==> src/rtl/timer_pkg.sv <==
// Shared register map and bit positions for the memory-mapped timer.
// Used by the bus responder and by anything that talks to the timer.
// Offsets are relative to the 8-byte aligned register window base.
package timer_pkg;

  // Register offsets within the 8-byte window
  localparam logic [2:0] TMR_CNT_L = 3'd0;
  localparam logic [2:0] TMR_CNT_H = 3'd1;
  localparam logic [2:0] TMR_LAT_L = 3'd2;
  localparam logic [2:0] TMR_LAT_H = 3'd3;
  localparam logic [2:0] TMR_CTRL  = 3'd4;
  localparam logic [2:0] TMR_STAT  = 3'd5;
  localparam logic [2:0] TMR_PRE   = 3'd6;
  localparam logic [2:0] TMR_RSVD  = 3'd7;

  // CTRL bit positions
  localparam int CTRL_EN   = 0;
  localparam int CTRL_CONT = 1;
  localparam int CTRL_IE   = 2;

  // STAT bit positions
  localparam int STAT_IF  = 0;
  localparam int STAT_RUN = 1;

endpackage

==> src/rtl/timer_core.sv <==
// Prescaler + 16-bit down-counter datapath with RUN and IF state.
// Latency: all state updates land on the clock edge after the strobe.
// No backpressure: load/clear strobes are single-cycle and always accepted.
module timer_core
  import timer_pkg::*;
#(
  parameter int PRE_W = 8
) (
  input  logic             clk,
  input  logic             rst_i,
  input  logic             en_i,
  input  logic             cont_i,
  input  logic [PRE_W-1:0] pre_i,
  input  logic [15:0]      lat_i,
  input  logic             load_i,
  input  logic [15:0]      load_val_i,
  input  logic             if_clr_i,
  output logic [15:0]      cnt_o,
  output logic             run_o,
  output logic             if_o
);

  localparam logic [PRE_W-1:0] PCNT_ONE = PRE_W'(1);

  logic [PRE_W-1:0] pcnt_q, pcnt_d;
  logic [15:0]      cnt_q, cnt_d;
  logic             run_q, run_d;
  logic             if_q, if_d;
  logic             tick;
  logic             undf;

  // State registers; reset abandons any count in progress
  always_ff @(posedge clk) begin
    if (rst_i) begin
      pcnt_q <= '0;
      cnt_q  <= '0;
      run_q  <= 1'b0;
      if_q   <= 1'b0;
    end else begin
      pcnt_q <= pcnt_d;
      cnt_q  <= cnt_d;
      run_q  <= run_d;
      if_q   <= if_d;
    end
  end

  // Next state: a counter load beats any tick in the same cycle,
  // and an underflow set beats a software IF clear
  always_comb begin
    pcnt_d = pcnt_q;
    cnt_d  = cnt_q;
    run_d  = run_q;
    if_d   = if_q;
    tick   = en_i & run_q & (pcnt_q == pre_i);
    undf   = tick & (cnt_q == 16'd0);

    if (load_i) begin
      cnt_d  = load_val_i;
      pcnt_d = '0;
      run_d  = 1'b1;
      if_d   = 1'b0;
    end else begin
      if (en_i && run_q) begin
        pcnt_d = tick ? '0 : (pcnt_q + PCNT_ONE);
      end
      if (tick) begin
        if (cnt_q != 16'd0) begin
          cnt_d = cnt_q - 16'd1;
        end else if (cont_i) begin
          // lat_i is the registered latch, so a same-cycle LAT write is not seen
          cnt_d = lat_i;
        end else begin
          run_d = 1'b0;
        end
      end
      if (undf) begin
        if_d = 1'b1;
      end else if (if_clr_i) begin
        if_d = 1'b0;
      end
    end
  end

  assign cnt_o = cnt_q;
  assign run_o = run_q;
  assign if_o  = if_q;

endmodule

==> src/rtl/timer_slave.sv <==
// 65C02 bus responder for an 8-register down-counter timer with level IRQ.
// Latency: RD is registered, valid one cycle after the address; IRQ lags IF by one cycle.
// Backpressure: accesses only take effect while RDY=1; otherwise the block is untouched.
module timer_slave
  import timer_pkg::*;
#(
  parameter logic [15:0] BASE  = 16'hFE00,
  parameter int          PRE_W = 8
) (
  input  logic        clk,
  input  logic        RST,
  input  logic [15:0] AD,
  input  logic [7:0]  DO,
  input  logic        WE,
  input  logic        RDY,
  output logic [7:0]  RD,
  output logic        IRQ
);

  logic [15:0]      lat_q, lat_d;
  logic [7:0]       snap_q, snap_d;
  logic [PRE_W-1:0] pre_q, pre_d;
  logic [2:0]       ctrl_q, ctrl_d;
  logic [7:0]       rd_q, rd_d;
  logic             irq_q, irq_d;

  logic             sel;
  logic             wr_en;
  logic             rd_en;
  logic [2:0]       off;
  logic [7:0]       rd_mux;
  logic             load;
  logic             if_clr;
  logic [15:0]      cnt;
  logic             run;
  logic             if_flag;

  assign sel    = RDY & (AD[15:3] == BASE[15:3]);
  assign wr_en  = sel & WE;
  assign rd_en  = sel & ~WE;
  assign off    = AD[2:0];
  assign load   = wr_en & (off == TMR_CNT_H);
  assign if_clr = wr_en & (off == TMR_STAT) & DO[0];

  timer_core #(
    .PRE_W(PRE_W)
  ) u_core (
    .clk       (clk),
    .rst_i     (RST),
    .en_i      (ctrl_q[CTRL_EN]),
    .cont_i    (ctrl_q[CTRL_CONT]),
    .pre_i     (pre_q),
    .lat_i     (lat_q),
    .load_i    (load),
    .load_val_i({DO, lat_q[7:0]}),
    .if_clr_i  (if_clr),
    .cnt_o     (cnt),
    .run_o     (run),
    .if_o      (if_flag)
  );

  // Read data mux over the current (pre-edge) register contents
  always_comb begin
    rd_mux = 8'h00;
    case (off)
      TMR_CNT_L: rd_mux = cnt[7:0];
      TMR_CNT_H: rd_mux = snap_q;
      TMR_LAT_L: rd_mux = lat_q[7:0];
      TMR_LAT_H: rd_mux = lat_q[15:8];
      TMR_CTRL:  rd_mux = {5'b0, ctrl_q};
      TMR_STAT:  rd_mux = {6'b0, run, if_flag};
      TMR_PRE:   rd_mux = 8'(pre_q);
      default:   rd_mux = 8'h00;
    endcase
  end

  // Register-file writes, SNAP capture on CNT_L reads, read data and IRQ next state
  always_comb begin
    lat_d  = lat_q;
    snap_d = snap_q;
    pre_d  = pre_q;
    ctrl_d = ctrl_q;
    rd_d   = 8'h00;
    irq_d  = if_flag & ctrl_q[CTRL_IE];

    if (wr_en) begin
      case (off)
        TMR_CNT_L, TMR_LAT_L: lat_d[7:0]  = DO;
        TMR_CNT_H, TMR_LAT_H: lat_d[15:8] = DO;
        TMR_CTRL:             ctrl_d      = DO[2:0];
        TMR_PRE:              pre_d       = DO[PRE_W-1:0];
        default:              ;
      endcase
    end

    if (rd_en) begin
      rd_d = rd_mux;
      // Latching the high byte here keeps an L-then-H read pair coherent
      if (off == TMR_CNT_L) begin
        snap_d = cnt[15:8];
      end
    end
  end

  // Bus-side state registers
  always_ff @(posedge clk) begin
    if (RST) begin
      lat_q  <= '0;
      snap_q <= '0;
      pre_q  <= '0;
      ctrl_q <= '0;
      rd_q   <= '0;
      irq_q  <= 1'b0;
    end else begin
      lat_q  <= lat_d;
      snap_q <= snap_d;
      pre_q  <= pre_d;
      ctrl_q <= ctrl_d;
      rd_q   <= rd_d;
      irq_q  <= irq_d;
    end
  end

  assign RD  = rd_q;
  assign IRQ = irq_q;

endmodule

==> config.mk <==
export PLATFORM = ihp-sg13g2
export DESIGN_NAME = timer_slave
export DESIGN_NICKNAME = d
export VERILOG_FILES = /design/src/rtl/timer_pkg.sv /design/src/rtl/timer_core.sv /design/src/rtl/timer_slave.sv
export SDC_FILE = /design/constraint.sdc
export NUM_CORES = 1
export LEC_CHECK = 0
export BUFFER_PORTS_ARGS = -buffer_cell sg13g2_buf_2
export CAP_MARGIN = 20
export CORE_MARGIN = 18
export CORE_UTILIZATION = 55
export CTS_CLUSTER_DIAMETER = 200
export DETAILED_ROUTE_END_ITERATION = 8
export PLACE_DENSITY = 0.77
export SETUP_SLACK_MARGIN = 0.5
export SYNTH_ARGS = -nofsm -noshare
export SYNTH_HDL_FRONTEND = slang
export SYNTH_SLANG_ARGS = --single-unit
export TNS_END_PERCENT = 5
==> constraint.sdc <==
create_clock -name clk -period 3.7 [get_ports clk]
set_input_delay 0.37 -clock clk [delete_from_list [all_inputs] [get_ports clk]]
set_output_delay 0.37 -clock clk [all_outputs]
set_load 0.01 [all_outputs]
== Yosys cells after proc, flatten, opt, wreduce, memory -nomap -nowiden ==
Cells that the tools add are included.
Storage, ports and cells
  output and inout bits: 9
  logic and storage cells: 65
  memory bits (writable): 0
  ROM bits: 0
  memories kept: 0
  bits in latches: 0
  bits in registers: 70
Cells by class
  bitwise operators: 12
  reduce and logical (&&, ||, !) cells: 18
  add/subtract/negate cells: 2
  divide/modulo/power cells: 0
  multiply operators: 0
  magnitude comparators: 0
  muxes and demuxes: 12
  shift operators: 0
  eq/ne operators: 10
Operators by type and width (count)
  16-bit two-way mux: 4
  8-bit case mux with 7 select lines: 1
  16-bit zero test: 1
  16-bit nonzero test: 1
  16-bit by 1-bit subtractor with 16-bit output, second input constant: 1
  13-bit equality test, second input constant: 1
  2-bit AND reduction: 6
  1-bit bitwise AND: 10
  3-bit equality test, second input constant: 3
  8-bit by 1-bit adder with 8-bit output, second input constant: 1
  8-bit equality test: 1
  8-bit two-way mux: 1
  2-bit OR reduction: 4
  3-bit by 2-bit equality test with 1-bit output, second input constant: 2
  1-bit two-way mux: 6
  2-bit nonzero test: 2
  3-bit by 1-bit equality test with 1-bit output, second input constant: 1
  3-bit zero test: 1
  3-bit AND reduction: 1
  3-bit nonzero test: 1
  2-bit by 1-bit inequality test with 1-bit output, second input constant: 1
  2-bit inequality test, second input constant: 1
  1-bit inverter: 2
  1-bit logical AND: 1

== Logic depth before layout (Yosys ltp) ==
  word-level depth: 7
  gate-level depth with buffers: 9

== Hierarchy ==
From an unflattened synthesis, not the netlist that was laid out.
Unflattened totals
  cells, all modules: 457
  area total of the unflattened synthesis: 7539.8 um^2
By module, submodules not included
  timer_slave: area an instance 4364.9 um^2, instances 1, cells each 238
  timer_core: area an instance 3174.9 um^2, instances 1, cells each 219

== Worst setup path before layout ==
Ideal clock, no wire load.
  path kind: input to register
  start: in AD[11]
  end: reg snap_q[1]
  slack: 2.205 ns
  setup time: 0.117 ns
  arrival: 1.378 ns
  cell stages on the path: 7
  required time: 3.583 ns
  path through: nand4_1 nor4_2 nand3_1 or4_1 buf_1 mux2_1 and2_1
On the way
  cells in the longest elaborated chain, start to end: 4
Ends and longest elaborated chain
  start: declaration: RTL line timer_slave.sv:12  | input logic [15:0] AD,
  13-bit equality test: RTL line timer_slave.sv:38  | assign sel = RDY & (AD[15:3] == BASE[15:3]);
  1-bit bitwise AND: RTL line timer_slave.sv:38
  1-bit bitwise AND: RTL line timer_slave.sv:40  | assign rd_en = sel & ~WE;
  2-bit AND reduction (no line)
  end signal: assignment: RTL line timer_slave.sv:116  | snap_q <= snap_d;
  end: declaration: RTL line timer_slave.sv:21  | logic [7:0] snap_q, snap_d;
Every way passes these cells.
A chain may end at the register's enable or synchronous reset.

== Final worst setup path ==
  start: reg u_core.cnt_q[0], in the netlist u_core.cnt_o[0]
  end: reg u_core.cnt_q[0], in the netlist u_core.cnt_o[0]
On the way
  cells in the longest elaborated chain, start to end: 4
  elaborated cells on any way between the ends: 7
  classes of those cells: 1 x add/sub; 3 x mux; 3 x reduce/logical
Ends and longest elaborated chain
  start: declaration: RTL line timer_core.sv:26  | logic [15:0] cnt_q, cnt_d;
  start signal: assignment: RTL line timer_core.sv:41  | cnt_q <= cnt_d;
  16-bit by 1-bit subtractor with 16-bit output / 16-bit nonzero test (equally long branches): RTL line timer_core.sv:68, timer_core.sv:67
  16-bit two-way mux: RTL line timer_core.sv:67  | if (cnt_q != 16'd0) begin
  16-bit two-way mux: RTL line timer_core.sv:66  | if (tick) begin
  16-bit two-way mux: RTL line timer_core.sv:57  | if (load_i) begin
Parallel ways exist; a longest one is shown, timed or not. The select of a mux whose other input is x is not followed.

==> results by stage <==
CTS:
- The tree is rooted in a buf_4.
- Clock-pin slew was measured on the worst setup and hold paths at 0.04 ns.
- For this design, the CTS-stage hold fixing added 0 buffers.
- The clock net in this run drives a total of 70 sinks.
- The H-tree depth is 4.
- Clock latency on the worst-skew pair, taken at its later pin, is 0.33 ns.
- In this run, post-CTS repair resized a total of 0 instances.
- The clock tree from TritonCTS is done.
- The number of buffers added for setup after CTS is 0.
- The deepest clock path buffer count is 2.
- The TritonCTS buffer count is 17.

Setup path:
- The signal on the critical path passes through nor4_2, nand3b_1, or4_1, nand2_2, buf_1, nand4_1, nand3_1.
- For the worst setup path, the data arrival time is 2.02 ns.
- The worst setup path is captured at a register.
- The endpoint identified for the worst register-to-register timing path is u_core.cnt_o[0]$_SDFFE_PP0P_.
- STA puts the critical path data required time at 3.91 ns.
- The worst setup path is launched from a register.
- Along the worst path, the maximum fanout reaches 8.
- The count of buffering cells on the critical path with inverters included is 1.
- The family with the most delay on the worst path is simple AND/OR/NAND/NOR gates.
- The worst register-to-register path begins at u_core.cnt_o[0]$_SDFFE_PP0P_.
- For the worst flop-to-flop path, the logic depth is 7.
- On the worst path, the slowest cell contributes a delay of 0.36 ns.
- The slowest cell on the critical path is nor4_2.
- The category of the most critical setup path is reg -> reg.
- For flop-to-flop paths, the worst setup slack is 1.89 ns.

Synthesis:
- In the post-synthesis netlist, the biggest area contributors are dfrbpq_1 45%, nand2_1 6.1%, a21oi_1 6.0%, mux2_1 5.2%, o21ai_1 4.5%.
- The synthesized design spends more area on one cell type than any other, namely dfrbpq_1.
- The count of unique library cells instantiated by Yosys is 35.
- The number of warnings printed during yosys synthesis is 1.
- In the synthesized netlist the dominant register cell turns out to be dfrbpq_1.
- The proportion of synthesized chip area in sequential cells is 45.0%.
- The total standard cell area after synthesis is 0.00761 mm².
- The number of register bits inferred by synthesis is 70.
- The synthesized instance count is 486.
- The synthesized design devotes to its leading area cell type 45.0% of total area.
- A synthesized cell averages 15.7 µm².

Detailed routing:
- The detailed-route wire length per cell is 26.3 µm.
- After detailed routing, the wire length on Metal2 is 7680 µm.
- Wire segments on Metal3 add up to 7150 µm in the final route.
- After detailed routing, the number of remaining DRC violations is 0.
- The number of iterations in the first detailed-routing pass is 4.
- The overall routed net length is 15900 µm.
- For this block, the via count after detailed routing is 3722.
- Wire segments on Metal4 add up to 1030 µm in the final route.
- The average via count per standard cell is 6.17.
- The remaining antenna violation count after routing is 0.
- The violation count after the first detailed-route iteration is 233.

Pwr:
- The leakage power figure is 0.321 µW.
- The share of total power dissipated in combinational logic is 3.2%.
- Power spread over the standard cell area amounts to 186 mW/mm².
- The sequential cell fraction of total power is 63.1%.
- Of the total power, the share spent switching nets is 15.3%.
- In this run the power spent charging and discharging nets is 248 µW.
- The total internal power is 1370 µW.
- Across the VDD grid, the largest voltage drop is 2930 µV.
- The part of the power in the clock network is 33.7%.

Floorplanning:
- Once the floorplan was initialized, standard cells occupied 57.3% of the core.
- The design received a total of 0 well taps at floorplan.
- The area inside the core boundary is 0.0133 mm².
- The die is 154 µm wide.
- The number of I/O pins is 37.
- The die footprint is 0.0236 mm².
- The initialized floorplan defines 30 standard-cell rows.
- In this run the vertical extent of the chip is 154 µm.

Finish:
- After routing the design area is 0.00872 mm².
- The net count of the finished layout is 623.
- The library cells used most frequently in the layout, excluding fill and tap cells, are 70 x dfrbpq_1, 70 x tiehi, 64 x nand2_1.
- 0 antenna diodes ended up in the layout.
- The number of fill cells is 695.
- Once layout is complete, the utilization of the core stands at 65.6%.
- From synthesis to final layout, the design area changed by 14.5%.
- The share of layout cells above drive strength 1 is 12.3%.

Placement:
- The sum of net half-perimeters after detailed placement is 12300 µm.
- Routability-driven placement finished with a final weighted congestion of 0.496.
- Timing analysis after detailed placement gives a worst setup slack of 1.83 ns.
- The count of buffers added on input and output ports is 36.
- The post-place instance area is 0.00827 mm².

Timing:
- After layout, the minimum clock period comes to 1.81 ns.
- The period utilization is 48.9%.
- Once routing completed, OpenROAD measured the worst setup slack at 1.89 ns.
- Derived from the worst setup path, the maximum achievable clock frequency is 0.552 GHz.
- The total of endpoints with negative setup slack in the final report is 0.
- At the pin with the least slew margin, the transition time is 0.441 ns.
- Measured against its own limit, the worst slew margin works out to 82.4%.
- The count of final max-slew check failures is 0.
- The final hold violation count came to 0.
- The final hold slack is 0.254 ns.
- Adding up every negative setup slack in the final design gives 0 ns.
- The number of max-fanout violations in the final report is 1.
- Clock skew on the completed layout was measured at 0.00617 ns.
- Setup repair after global routing left no endpoint under its margin.

Min path:
- The count of cells along the worst hold path is 3.
- The beginning of the worst hold path is DO[7].
- The worst hold path belongs to the class in -> reg.
- The worst hold endpoint is lat_q[15]$_SDFFE_PP0P_.

Global routing:
- The number of global-route vias before repair came to 3777.
- The sum of overflow across all layers after global routing is 0.
- Entering global routing, the biggest net connects 17 pins.
- In the global route stage, overall resource usage came out at 9.38%.
- The global-route wire length before repair is 24900 µm.
- The initial antenna violation count is 0.

Status:
- The flow ran to the end, but the final reports show violations.
- The final reports fail on fanout limit.

Run:
- Across the run, the number of max-cap violations was 0.
state kept, by name (all words and copies together) (netlist names):
| register | flops |
|---|---|
| lat_q | 16 |
| u_core.cnt_o | 16 |
| RD | 8 |
| pre_q | 8 |
| snap_q | 8 |
| u_core.pcnt_q | 8 |
| ctrl_q | 3 |
| IRQ | 1 |
| u_core.if_o | 1 |
| u_core.run_o | 1 |
how the worst max path moves through the flow:
| stage | startpoint | depth (start not counted) | slack (ns) | to |
|---|---|---|---|---|
| finish | u_core.cnt_o[0]$_SDFFE_PP0P_ | 7 | 1.89 | u_core.cnt_o[0]$_SDFFE_PP0P_ |
| global route | u_core.cnt_o[0]$_SDFFE_PP0P_ | 7 | 1.76 | u_core.cnt_o[3]$_SDFFE_PP0P_ |
| CTS | u_core.cnt_o[0]$_SDFFE_PP0P_ | 7 | 1.93 | u_core.cnt_o[0]$_SDFFE_PP0P_ |
| detailed placement | AD[7] | 9 | 1.83 | u_core.cnt_o[1]$_SDFFE_PP0P_ |
| global placement | AD[7] | 9 | 1.87 | u_core.cnt_o[2]$_SDFFE_PP0P_ |
| floorplan | AD[11] | 7 | 2.21 | snap_q[1]$_SDFFE_PP0P_ |
routing by layer:
metal | global-route usage [%] | share of wire [%] | vias to the layer above
Metal1 | - | - | 1919
Metal2 | 23.3 | 48 | 1672
Metal3 | 14.9 | 45 | 129
Metal4 | 0.370 | 6.5 | 2
Metal5 | 0 | 0.050 | -
cell families (layout without fill, tap and decap cells):
family | Yosys count | in the layout | share of synthesized area [%]
AND/OR/NAND/NOR | 205 | 205 | 24.9
other | 1 | 70 | 0.0953
XOR/XNOR | 9 | 9 | 1.72
flip-flops | 70 | 70 | 45.0
AO/OA/AOI/OAI | 124 | 124 | 16.5
buffers and inverters | 53 | 101 | 5.55
multiplexers | 24 | 24 | 6.24
stage by stage:
| step | std cells | power, µW |
|---|---|---|
| finish | 603 | 1620 |
| global route | 603 | 1670 |
| CTS | 603 | 1630 |
| detailed placement | 576 | 1080 |
| global placement | 576 | 1080 |
| floorplan | 555 | 1060 |
power by group through the flow:
stage / Combinational (µW) / Sequential, µW / Clock [µW]
floorplan: 28.1 / 1030 / 0
global placement: 49.4 / 1030 / 0
detailed placement: 49.5 / 1030 / 0
CTS: 49.6 / 1020 / 558
global route: 56.9 / 1020 / 589
finish: 51.6 / 1020 / 546
cells in the mapped netlist, types with 6 or more instances:
library cell,n
or2_1,10
nand3_1,14
dfrbpq_1,70
and3_1,6
a21o_2,7
nand2b_1,6
nor3_1,9
buf_2,7
nor2b_1,8
xor2_1,8
buf_1,30
and2_1,24
a21oi_1,50
a22oi_1,16
nand4_1,8
nor2_1,24
a21oi_2,8
o21ai_1,38
nand2_1,64
nor4_1,10
inv_1,12
or4_1,8
mux2_1,22
area by class of cell:
cell class              instances  area (µm²)  area share [%]
tie cells                      70         508            5.83
clock buffers                  17         392            4.50
multi-input cells             362        3750            43.1
flip-flops and latches         70        3430            39.3
repair buffers                 62         515            5.91
clock inverters                10        54.4           0.624
inverters                      12        65.3           0.749
worst reg2reg max path, stage by stage (launching register included):
cell and delay, ns:
dfrbpq_1 0.26, nor4_2 0.36, nand3b_1 0.30, or4_1 0.30
nand2_2 0.08, buf_1 0.18, nand4_1 0.14, nand3_1 0.07
Power figures use the tool's default switching activity.
